[src/rtl/instr_queue.sv]
// Fetch-to-decode instruction FIFO with DEPTH entries of {instr, pc}.
// Define INSTR_QUEUE_BYPASS_EN to let an empty queue pass fetch straight to decode.
module instr_queue #(
  parameter int DEPTH = 4
) (
  input  logic                     clk,
  input  logic                     reset,
  input  logic                     flush,
  input  logic                     in_valid,
  input  logic [31:0]              in_instr,
  input  logic [31:0]              in_pc,
  output logic                     in_ready,
  output logic                     out_valid,
  output logic [31:0]              out_instr,
  output logic [31:0]              out_pc,
  input  logic                     out_ready,
  output logic [$clog2(DEPTH):0]   count
);

  localparam int AW = $clog2(DEPTH);
  localparam logic [AW:0] DEPTH_C = (AW+1)'(DEPTH);

  typedef struct packed {
    logic [31:0] instr;
    logic [31:0] pc;
  } entry_t;

  entry_t        mem_q [DEPTH];
  logic [AW-1:0] head_q, head_d;
  logic [AW-1:0] tail_q, tail_d;
  logic [AW:0]   count_q, count_d;

  logic empty, full;
  logic enq, deq;
  logic bypass_take;

  assign empty    = (count_q == '0);
  assign full     = (count_q == DEPTH_C);
  assign in_ready = !full && !flush;
  assign count    = count_q;

`ifdef INSTR_QUEUE_BYPASS_EN
  logic bypass;

  // An empty queue forwards fetch directly; a consumed bypass never touches storage.
  assign bypass      = empty && in_valid && !flush;
  assign bypass_take = bypass && out_ready;
  assign out_valid   = (!empty && !flush) || bypass;
  assign out_instr   = bypass ? in_instr : mem_q[head_q].instr;
  assign out_pc      = bypass ? in_pc    : mem_q[head_q].pc;
`else
  assign bypass_take = 1'b0;
  assign out_valid   = !empty && !flush;
  assign out_instr   = mem_q[head_q].instr;
  assign out_pc      = mem_q[head_q].pc;
`endif

  assign enq = in_valid && in_ready && !bypass_take;
  assign deq = out_valid && out_ready && !bypass_take;

  // NOTE: every always_comb output gets a default first so no path leaves it unassigned (no latch).
  always_comb begin
    head_d  = head_q;
    tail_d  = tail_q;
    count_d = count_q;
    if (flush) begin
      head_d  = '0;
      tail_d  = '0;
      count_d = '0;
    end else begin
      // DEPTH is a power of two, so pointer overflow is the modulo wrap.
      if (enq) tail_d = tail_q + AW'(1);
      if (deq) head_d = head_q + AW'(1);
      case ({enq, deq})
        2'b10:   count_d = count_q + (AW+1)'(1);
        2'b01:   count_d = count_q - (AW+1)'(1);
        default: count_d = count_q;
      endcase
    end
  end

  // NOTE: state registers use non-blocking assignments so all flops update from pre-edge values.
  always_ff @(posedge clk or posedge reset) begin
    if (reset) begin
      head_q  <= '0;
      tail_q  <= '0;
      count_q <= '0;
      // NOTE: storage is reset too, so out_instr/out_pc read zero while reset is held.
      for (int i = 0; i < DEPTH; i++) mem_q[i] <= '0;
    end else begin
      head_q  <= head_d;
      tail_q  <= tail_d;
      count_q <= count_d;
      if (enq && !flush) mem_q[tail_q] <= '{instr: in_instr, pc: in_pc};
    end
  end

endmodule

[config.mk]
export PLATFORM = asap7
export DESIGN_NAME = instr_queue
export DESIGN_NICKNAME = d
export VERILOG_FILES = /design/src/rtl/instr_queue.sv
export SDC_FILE = /design/constraint.sdc
export NUM_CORES = 1
export LEC_CHECK = 0
export ABC_AREA = 1
export BUFFER_PORTS_ARGS = -buffer_cell BUFx3_ASAP7_75t_R
export CAP_MARGIN = 25
export CORE_MARGIN = 2
export CORE_UTILIZATION = 37
export CORNER = BC
export CTS_BUF_LIST = BUFx2_ASAP7_75t_R BUFx4_ASAP7_75t_R BUFx8_ASAP7_75t_R
export DETAILED_ROUTE_END_ITERATION = 6
export SYNTH_ARGS = -nofsm -noshare
export SYNTH_HDL_FRONTEND = slang
export SYNTH_SLANG_ARGS = --single-unit
[constraint.sdc]
# times in ps, capacitances in fF
create_clock -name clk -period 1325 [get_ports clk]
set_clock_uncertainty 15 [all_clocks]
set_input_delay 265 -clock clk [delete_from_list [all_inputs] [get_ports clk]]
set_output_delay 265 -clock clk [all_outputs]
set_load 2 [all_outputs]
# Word-level counts from Yosys, hierarchy flattened
# Cells that the tools add are included.
[totals]
elab_cells = 48
regBits = 263
input_bits = 69
out_inout_bits = 69
[op_classes]
reduce_logical = 13
muxes = 12
addsub = 4
magnitude_cmp = 3
n_eq_ne = 3
bitwise = 2
[op_table]
columns = ["op", "n"]
rows = [
  ["256-bit bitwise mux", 1],
  ["64-bit 2-to-1 mux", 3],
  ["64-bit binary-select mux with 2-bit select", 1],
  ["64-bit demux with 2-bit select", 1],
  ["2-bit 2-to-1 mux", 4],
  ["3-bit greater-or-equal comparator, second input constant", 2],
  ["1-bit logical AND", 6],
  ["2-bit inverter with 3-bit output", 2],
  ["3-bit case mux with 2 select lines", 1],
  ["2-bit by 1-bit adder with 2-bit output, second input constant", 2],
  ["2-bit nonzero test", 2],
  ["3-bit by 1-bit adder with 3-bit output, second input constant", 1],
  ["3-bit == test, second input constant", 1],
  ["1-bit logical NOT", 3],
  ["3-bit logical NOT", 1],
  ["3-bit by 1-bit less-than comparator with 1-bit output, second input constant", 1],
  ["3-bit 2-to-1 mux", 1],
  ["3-bit nonzero test", 1],
  ["3-bit by 1-bit subtractor with 3-bit output, second input constant", 1],
  ["2-bit by 1-bit == test with 1-bit output, second input constant", 1],
  ["2-bit == test, second input constant", 1],
]

# Logic depth before layout (Yosys ltp)
# Gate-level depths: netlist of the first run.
[depth]
word_depth = 7
ltp_mapped = 10
ltp_nobuf = 8

# Worst setup path after synthesis of the first run
# OpenSTA, ideal clock, no wires.
[synth_timing]
kind = "input to output"
start = "input port flush"
end = "output port in_ready"
setup_slack_ps = 737.4
path_buffers = 0
t_required_ps = 1045.0
arrival_ps = 307.6
path_stages = 3
cell_sequence = "INVx3 OAI21x1 INVx1"
[synth_between]
elab_chain_cells = 2
[synth_rtl]
columns = ["element", "line_no", "text"]
rows = [
  ["start: declaration", "8", "input logic flush,"],
  ["1-bit logical NOT", "39", "assign in_ready = !full && !flush;"],
  ["1-bit logical AND", "39", ""],
  ["end: declaration", "12", "output logic in_ready,"],
]
# No other way between the ends.

# Final worst setup path of the first run
[layout_timing]
start = "register head_q[1]"
end = "output port out_instr[9]"
[layout_between]
elab_chain_cells = 4
[layout_rtl]
columns = ["element", "line_no", "text"]
rows = [
  ["start: declaration", "29", "logic [AW-1:0] head_q, head_d;"],
  ["start signal: assignment", "85", "head_q <= '0;"],
  ["start signal: assignment", "91", "head_q <= head_d;"],
  ["2-bit inverter with 3-bit output (implied by the code)", "54", "assign out_instr = mem_q[head_q].instr;"],
  ["64-bit binary-select mux with 2-bit select", "54", ""],
  ["64-bit 2-to-1 mux (2 in series)", "--", ""],
  ["end: declaration", "14", "output logic [31:0] out_instr,"],
]
# No other way between the ends. The select of a mux whose other input is x is not followed.

==> run metrics, run 1 <==
site row count 83; DRC 0; Hold WS 32.4 ps; CP delay by family, top buffers and inverters; M3 wire len 1940 um; fmax 1420 MHz; Worst Path Buf+Inv 2; FF/Latch Area 99.7 sq um; Worst-path clk slew 12 ps; Fill cells 2567; compound-cell area share of the yosys netlist 0.261; CP max FO 65; die height 26.7 um; most frequent CP cell AO21x1; Post-Syn Area 191 sq um; minimum clock period 706 ps; unrepaired setup endpoints after global routing false; initial core utilization 0.376; DR WL M4 328 um; CP cell instances INVx2 -> AO21x1 -> AO21x1 -> NAND2x1 -> BUFx3; Area growth syn-to-layout 15.0%; Gate Count Post-Synth 1253; cell taking the most area after synthesis DFFASRHQNx1; M2 Wirelength 1740 um; # nets final 1667; die area 715 sq um; share of the synthesized area in the top cell type 0.521; post-synthesis adder-cell area fraction 0; Mean Syn Cell Area 0.153 sq um; final max-slew violation count 0; GRT overflow 0; Peak VDD IR 1.54 mV; Post-CTS Setup Bufs 0; # setup viols final 0; #FFs+latches synth 263; Unique masters post-synth 26; power density over cell area 5660 mW/mm^2; ratio of cells with drive above 1 in the final layout 0.296; post-CTS resize count 0; status finished clean; main combinational cell family by area after synthesis compound AO/OA/AOI/OAI gates; CP startpoint kind register; clock root buffer master BUFx8; Crit. End Element primary output; largest net degree at the start of global routing 115; n_diodes 0; Fin Setup TNS 0 ps; Synth area leaders DFFASRHQNx1, NAND2x1, OA21x2; XOR/XNOR Fraction of Synth Area 0.000839; drt first pass iters 4; Pleak 0.117 uW; final WL 4170 um; Vias 12600; final period utilization 0.533; worst slew pin tran 243 ps; port bufs 137; Antenna Nets Post-Route 0; CTS tree built; clk sinks 263; min-delay worst type register to register; Core Util, Final 0.433; Synthesis Warnings 1; Non-Filler Instances 1784; Ports 138; Die X 26.7 um; simple-gate share of the synthesized area 0.162; Slew headroom 0.242; drt wl/cell 2.34 um; Clock Tree Buf Depth 3; vias per cell 7.07; Skew-Pair Late Insertion Delay 65 ps; gpl congestion 0.528; slowest cell delay on critical path 122 ps; Async SR Flop Fraction 1.00; DPL Wire Length 2420 um; maxcap violations 0; post-synthesis sequential area ratio 0.521; Critical Path AT 426 ps; vias in the first global route 11600; most common cell in the synthesized netlist NAND2x1; core area 508 sq um; area occupied by multi-input gates 81.2 sq um; final hold viol count 0; Inst Count DP 1730; WP data required 1045 ps; slowest CP cell INVx2; CTS Buf Count 31; first-pass GRT wire length 6500 um; Total GRT Usage 0.0694; Pwr Total 1250 uW; hold_buf cts 0; H-tree levels 1; Crit Path Class register to primary output; Primary FF master, synth DFFASRHQNx1; initial DRC count 290; synth cell count leaders NAND2x1, DFFASRHQNx1, OA21x2
area by class of cell:
cell class / instances / share of cell area
tap: 166 / 0.0220
timing repair buffer: 151 / 0.0632
clock buffer: 53 / 0.0361
sequential: 263 / 0.453
inverter: 16 / 0.00385
tie: 263 / 0.0523
multi-input combinational: 872 / 0.369
sequential cells by signal, summed over array words and instances, names as in the netlist:
name,count
tail_q,2
mem_q,256
head_q,2
count,3
layer usage:
metal	global-route usage	share of wire	up-vias
M5	0.0184	0.039	0
M2	0.172	0.42	7263
M3	0.133	0.46	604
M4	0.0172	0.079	128
M7	0	0	-
M1	-	-	4621
M6	0	0	0
cell usage in the layout, fill, tap and decap left out:
| master | n |
|---|---|
| AND2x2 | 3 |
| AND3x1 | 1 |
| AO21x1 | 258 |
| AOI21x1 | 2 |
| BUFx16f | 2 |
| BUFx2 | 13 |
| BUFx3 | 145 |
| BUFx6f | 4 |
| BUFx8 | 40 |
| DFFASRHQNx1 | 263 |
| INVx1 | 11 |
| INVx2 | 1 |
| INVx3 | 3 |
| INVx4 | 1 |
| NAND2x1 | 324 |
| NAND2x2 | 3 |
| NAND3x1 | 3 |
| NAND3x2 | 1 |
| NOR2x1 | 7 |
| NOR2x2 | 1 |
| NOR3x1 | 1 |
| OA21x2 | 259 |
| OAI21x1 | 5 |
| OAI22x1 | 1 |
| OR4x2 | 2 |
| TIEHIx1 | 263 |
| XOR2x2 | 1 |
logic make-up (layout without fill, tap and decap cells):
| logic type | Yosys count | count (layout) |
|---|---|---|
| xor+xnor | 1 | 1 |
| buf+inv | 117 | 220 |
| other cells | 1 | 263 |
| simple gates | 346 | 346 |
| compound gates | 525 | 525 |
| flops | 263 | 263 |
final timing paths:
path / startpoint / end / slack, ps / depth (start not counted)
max: head_q[1] / out_instr[9] / 619 / 5
min: mem_q[236] / mem_q[236] / 32 / 2
max reg2reg: count[0] / mem_q[132] / 932 / 6
min reg2reg: mem_q[236] / mem_q[236] / 32 / 2
max in group asynchronous: reset / mem_q[136] / 893 / 4
min in group asynchronous: reset / mem_q[173] / 200 / 2
where the power goes:
part           leakage (uW)  switching, uW  internal, uW  total [uW]
clock               0.00665            105           148         253
combinational        0.0776            214           273         487
sequential           0.0331           73.5           432         505
total                 0.117            393           852        1250
worst register-to-register path, stage delays in order, from the launching register on:
cell and delay (ps):
DFFASRHQNx1 65, NAND2x2 29, OAI21x1 17, OR4x2 80, BUFx6f 101, NAND2x1 52
OA21x2 19
stage by stage:
| step | worst slack, ps | area [sq um] |
|---|---|---|
| floorplan | 544 | 203 |
| finish | 619 | 220 |
| global placement | 695 | 211 |
| global route | 597 | 220 |
| detailed placement | 693 | 212 |
| CTS | 620 | 220 |
Note: power is estimated with default switching activity, not from simulation.
==> inputs of run 2 (changes only) <==
==> constraint.sdc (replaced) <==
# times in ps, capacitances in fF
create_clock -name clk -period 620 [get_ports clk]
set_clock_uncertainty 15 [all_clocks]
set_input_delay 124 -clock clk [delete_from_list [all_inputs] [get_ports clk]]
set_output_delay 124 -clock clk [all_outputs]
set_load 2 [all_outputs]
==> run 2 against run 1 <==
First-iteration DRC count decreased by 20%. Register-to-register slack got worse by 660 ps. Cell count increased by 0.90%. Sequential power increased by 110%. Routed wire length increased by 1.2%. Non-clock buffer count increased by 9. Critical path type unchanged. Flip-flop and latch count unchanged. Clock-buffer cell count increased by 3. Critical path depth increased by 2. Combinational power increased by 120%. Worst hold slack improved by 0.17 ps.
==> run metrics, run 2 (synthesis gave the netlist of run 1 again) <==
drt wl/cell 2.35 um (+0.32%); Largest register FFs 256 (unchanged); die area 715 sq um (unchanged); worst slew pin tran 224 ps (-18.5 ps); Vias 12800 (+1.6%); Die X 26.7 um (unchanged); fmax 2230 MHz; core area 508 sq um (unchanged); status finished clean; Skew-Pair Late Insertion Delay 62 ps (-3 ps); Crit Path Class register to primary output; Area growth syn-to-layout 16.1%; WP data required 481 ps (-564 ps); clock root buffer master BUFx8; Core Util, Final 0.437 (+0.00399); min-delay worst type register to register; gpl congestion 0.534 (+1.0%); Biggest register mem_q; Post-CTS Setup Bufs 0 (unchanged); vias in the first global route 11900 (+2.8%); hold_buf cts 0 (unchanged); Slew headroom 0.300 (+0.0579); power density over cell area 12300 mW/mm^2 (+120%); Fin Setup TNS 0 ps (unchanged); die height 26.7 um (unchanged); ratio of cells with drive above 1 in the final layout 0.303 (+0.00689); minimum clock period 449 ps; initial core utilization 0.376 (unchanged); Ports 138 (unchanged); GRT overflow 0 (unchanged); Crit. End Element primary output; post-CTS resize count 0 (unchanged); # setup viols final 0 (unchanged); largest net degree at the start of global routing 131 (+14%); final period utilization 0.724; final instance area 222 sq um (+0.92%); placed cell areas 213 sq um (+0.59%); first-pass GRT wire length 6570 um (+1.0%); area occupied by multi-input gates 81.2 sq um (unchanged); final WL 4230 um (+1.2%); drt first pass iters 4 (unchanged); CTS tree built; Clock Tree Buf Depth 3 (unchanged); port bufs 137 (unchanged); FF/Latch Area 99.7 sq um (unchanged); Pleak 0.119 uW (+1.7%); final hold viol count 0 (unchanged); vias per cell 7.12 (+0.73%); n_diodes 0 (unchanged); Antenna Nets Post-Route 0 (unchanged); # nets final 1679 (+0.72%); Critical Path AT 310 ps (-116 ps); DRC 0 (unchanged); unrepaired setup endpoints after global routing false; Worst-path clk slew 11 ps (about the same); Total GRT Usage 0.0708 (+0.00137); maxcap violations 0 (unchanged); H-tree levels 2 (+1); CTS Buf Count 34 (+9.7%); DPL Wire Length 2540 um (+4.9%); clk sinks 263 (unchanged); Peak VDD IR 4.85 mV (+220%); initial DRC count 233 (-20%); final max-slew violation count 0 (unchanged); CP startpoint kind register; site row count 83 (unchanged); CP max FO 57 (-12%); most common cell after layout, fill and taps aside NAND2x1; Fill cells 2559 (-0.31%); leading cell types in the layout, fill and taps excluded NAND2x1, DFFASRHQNx1, TIEHIx1
## run 2: cell types whose count changed in the layout (fill, tap and decap cells not counted)
| cell | previous run | this run |
|---|---|---|
| BUFx8 | 40 | 46 |
| BUFx3 | 145 | 152 |
| INVx3 | 3 | 4 |
| INVx5 | 0 | 1 |
| BUFx2 | 13 | 10 |
| INVx2 | 1 | 3 |
| BUFx6f | 4 | 6 |
## run 2: worst max-delay path: stages (launching register included)
cell and delay (ps):
DFFASRHQNx1 50, INVx3 22, BUFx16f 27, BUFx16f 21, AO21x1 35, AO21x1 18
NAND2x1 12, BUFx3 16
## run 2: path summary, 6_finish.rpt
path	startpoint	slack, ps	endpoint	cells after the start
max in group asynchronous	reset	385	mem_q[55]	3
min in group asynchronous	reset	76	mem_q[224]	2
worst max-delay path	head_q[0]	171	out_pc[16]	7
worst min-delay path	mem_q[49]	33	mem_q[49]	2
worst min register to register	mem_q[49]	33	mem_q[49]	2
worst max register to register	count[0]	274	mem_q[35]	6
## run 2: final cells by class
class	count	area share
Clock inverter	4	0.00118
Tie cell	263	0.0518
Sequential cell	263	0.449
Clock buffer	56	0.0395
Timing Repair Buffer	160	0.0667
Inverter	16	0.00394
Tap cell	166	0.0218
Multi-Input combinational cell	872	0.366
## run 2: routing by layer
layer | track usage | routed length [um] | vias up
M1 | - | - | 4649
M2 | 0.166 | 1710 | 7435
M3 | 0.140 | 2020 | 614
M4 | 0.0247 | 370 | 124
M5 | 0.0150 | 126 | 0
M6 | 0 | 0 | 0
M7 | 0 | 0 | -
## run 2: metrics by stage
stage                     setup slack, ps  cells  hold WS (ps)  total power (uW)
after detailed placement              218   1740          32.0              2150
after floorplan                       235   1515          30.9              1910
after global placement                221   1738          31.8              2140
after global routing                  174   1800          33.4              2830
after CTS                             193   1800          32.6              2750
final                                 171   1800          32.6              2730
## run 2: report_power, final
group          total (uW)  leakage (uW)  internal [uW]  switching [uW]
clock network         592       0.00760            356             236
logic                1060        0.0786            592             465
registers            1080        0.0331            922             154
total                2730         0.119           1870             856
==> inputs of run 3 (changes only) <==
==> constraint.sdc (replaced) <==
# times in ps, capacitances in fF
create_clock -name clk -period 430 [get_ports clk]
set_clock_uncertainty 15 [all_clocks]
set_input_delay 86 -clock clk [delete_from_list [all_inputs] [get_ports clk]]
set_output_delay 86 -clock clk [all_outputs]
set_load 2 [all_outputs]
==> run 3 against run 2 <==
Clock-buffer cell count decreased by 1. Power increased by 42%. Combinational power rose by 42%. Worst setup slack worse by 120 ps. Die area did not move. Largest cell class unchanged.
==> run metrics, run 3 (synthesis gave the netlist of run 1 again) <==
minimum clock period 383 ps; Ports 138 (unchanged); CP delay by family, top buffers and inverters; min-delay worst type input port to asynchronous set/reset pin; final hold viol count 0 (unchanged); worst slew pin tran 190 ps (-34.3 ps); CP cell instances BUFx6f -> AO21x1 -> AO21x1 -> NAND2x1 -> BUFx3; unrepaired setup endpoints after global routing false; slowest CP cell DFFASRHQNx1; CP max FO 130 (+130%); Pleak 0.122 uW (+2.3%); Fin Setup TNS 0 ps (unchanged); area occupied by multi-input gates 81.2 sq um (unchanged); largest net degree at the start of global routing 131 (unchanged); CTS tree built; post-CTS resize count 0 (unchanged); status finished clean; DPL Wire Length 2630 um (+3.5%); DR WL M4 382 um (+3.2%); Core Util, Final 0.439 (+0.00278); # nets final 1696 (+1.0%); initial DRC count 324 (+39%); Antenna Nets Post-Route 0 (unchanged); H-tree levels 2 (unchanged); CTS Buf Count 34 (unchanged); Crit. End Element primary output; gpl congestion 0.541 (+1.3%); FF/Latch Area 99.7 sq um (unchanged); final WL 4250 um (+0.59%); final max-slew violation count 0 (unchanged); first-pass GRT wire length 6530 um (-0.59%); Largest register FFs 256 (unchanged); Vias 12900 (+0.57%); vias in the first global route 11600 (-3.1%); initial core utilization 0.376 (unchanged); M3 wire len 2000 um (-0.74%); die area 715 sq um (unchanged); drt first pass iters 4 (unchanged); vias per cell 7.09 (-0.43%); n_diodes 0 (unchanged); Area growth syn-to-layout 16.8%; Worst Path Buf+Inv 2 (-2); Total GRT Usage 0.0705 (-0.000252); Post-CTS Setup Bufs 0 (unchanged); core area 508 sq um (unchanged); ratio of cells with drive above 1 in the final layout 0.311 (+0.00760); Skew-Pair Late Insertion Delay 62 ps (about the same); GRT overflow 0 (unchanged); Biggest register mem_q; maxcap violations 0 (unchanged); most frequent CP cell AO21x1; final period utilization 0.890; Die X 26.7 um (unchanged); leading cell types in the layout, fill and taps excluded NAND2x1, DFFASRHQNx1, TIEHIx1; slowest cell delay on critical path 51 ps (about the same); Crit Path Class register to primary output; Worst-path clk slew 12 ps (about the same); clk sinks 263 (unchanged); drt wl/cell 2.34 um (-0.40%); CP startpoint kind register; most common cell after layout, fill and taps aside NAND2x1; port bufs 137 (unchanged); fmax 2610 MHz; WP data required 329 ps (-152 ps); Peak VDD IR 4.93 mV (+1.6%); die height 26.7 um (unchanged); clock root buffer master BUFx8; # setup viols final 0 (unchanged); M2 Wirelength 1730 um (+0.99%); power density over cell area 17400 mW/mm^2 (+41%); Slew headroom 0.407 (+0.107); site row count 83 (unchanged); Critical Path AT 282 ps (-28 ps); hold_buf cts 0 (unchanged); Fill cells 2565 (+0.23%); top layer used by detailed routing M5; DRC 0 (unchanged); Clock Tree Buf Depth 3 (unchanged)
==> run 3: worst register-to-register path, stage by stage (launching register included) <==
cell and delay (ps):
DFFASRHQNx1 65, NAND2x2 29, OAI21x1 17, OR4x2 56
BUFx24 36, NAND2x1 57, OA21x2 18
==> run 3: worst paths after layout <==
| kind | from | slack [ps] | end | cells after the start |
|---|---|---|---|---|
| worst min register to register | mem_q[241] | 33 | mem_q[241] | 2 |
| worst max-delay path | head_q[0] | 47 | out_pc[28] | 5 |
| min in group clk | in_pc[9] | 25 | mem_q[73] | 2 |
| max in group asynchronous | reset | 238 | mem_q[255] | 4 |
| worst max register to register | count[0] | 122 | mem_q[148] | 6 |
| worst min-delay path | reset | 16 | mem_q[224] | 2 |
==> run 3: routing by layer <==
layer  vias up  GRT usage
M1        4684          -
M2        7454      0.171
M3         626      0.135
M4         131     0.0221
M5           0     0.0186
M6           0          0
M7           -          0
==> run 3: metrics by stage <==
stage / setup WS [ps] / cell area [sq um] / std cells / hold slack [ps] / power, uW
final: 47.3 / 223 / 1818 / 16.2 / 3880
after global routing: 40.7 / 223 / 1818 / 11.9 / 4020
after CTS: 53.4 / 223 / 1817 / 20.2 / 3910
after detailed placement: 112 / 214 / 1756 / 32.0 / 3090
after global placement: 115 / 214 / 1756 / 32.0 / 3090
after floorplan: 82.7 / 203 / 1515 / 30.9 / 2760
==> run 3: area by class of cell <==
| cell class | count | share of cell area |
|---|---|---|
| clock buffers | 55 | 0.0367 |
| well taps | 166 | 0.0217 |
| clock inverters | 6 | 0.00163 |
| inverters | 16 | 0.00392 |
| tie cells | 263 | 0.0515 |
| flip-flops and latches | 263 | 0.446 |
| repair buffers | 177 | 0.0748 |
| multi-input cells | 872 | 0.363 |
==> run 3: where the power goes <==
group / switching (uW) / internal (uW) / total, uW
combinational: 672 / 841 / 1510
clock: 342 / 474 / 817
sequential: 223 / 1330 / 1550
total: 1240 / 2640 / 3880
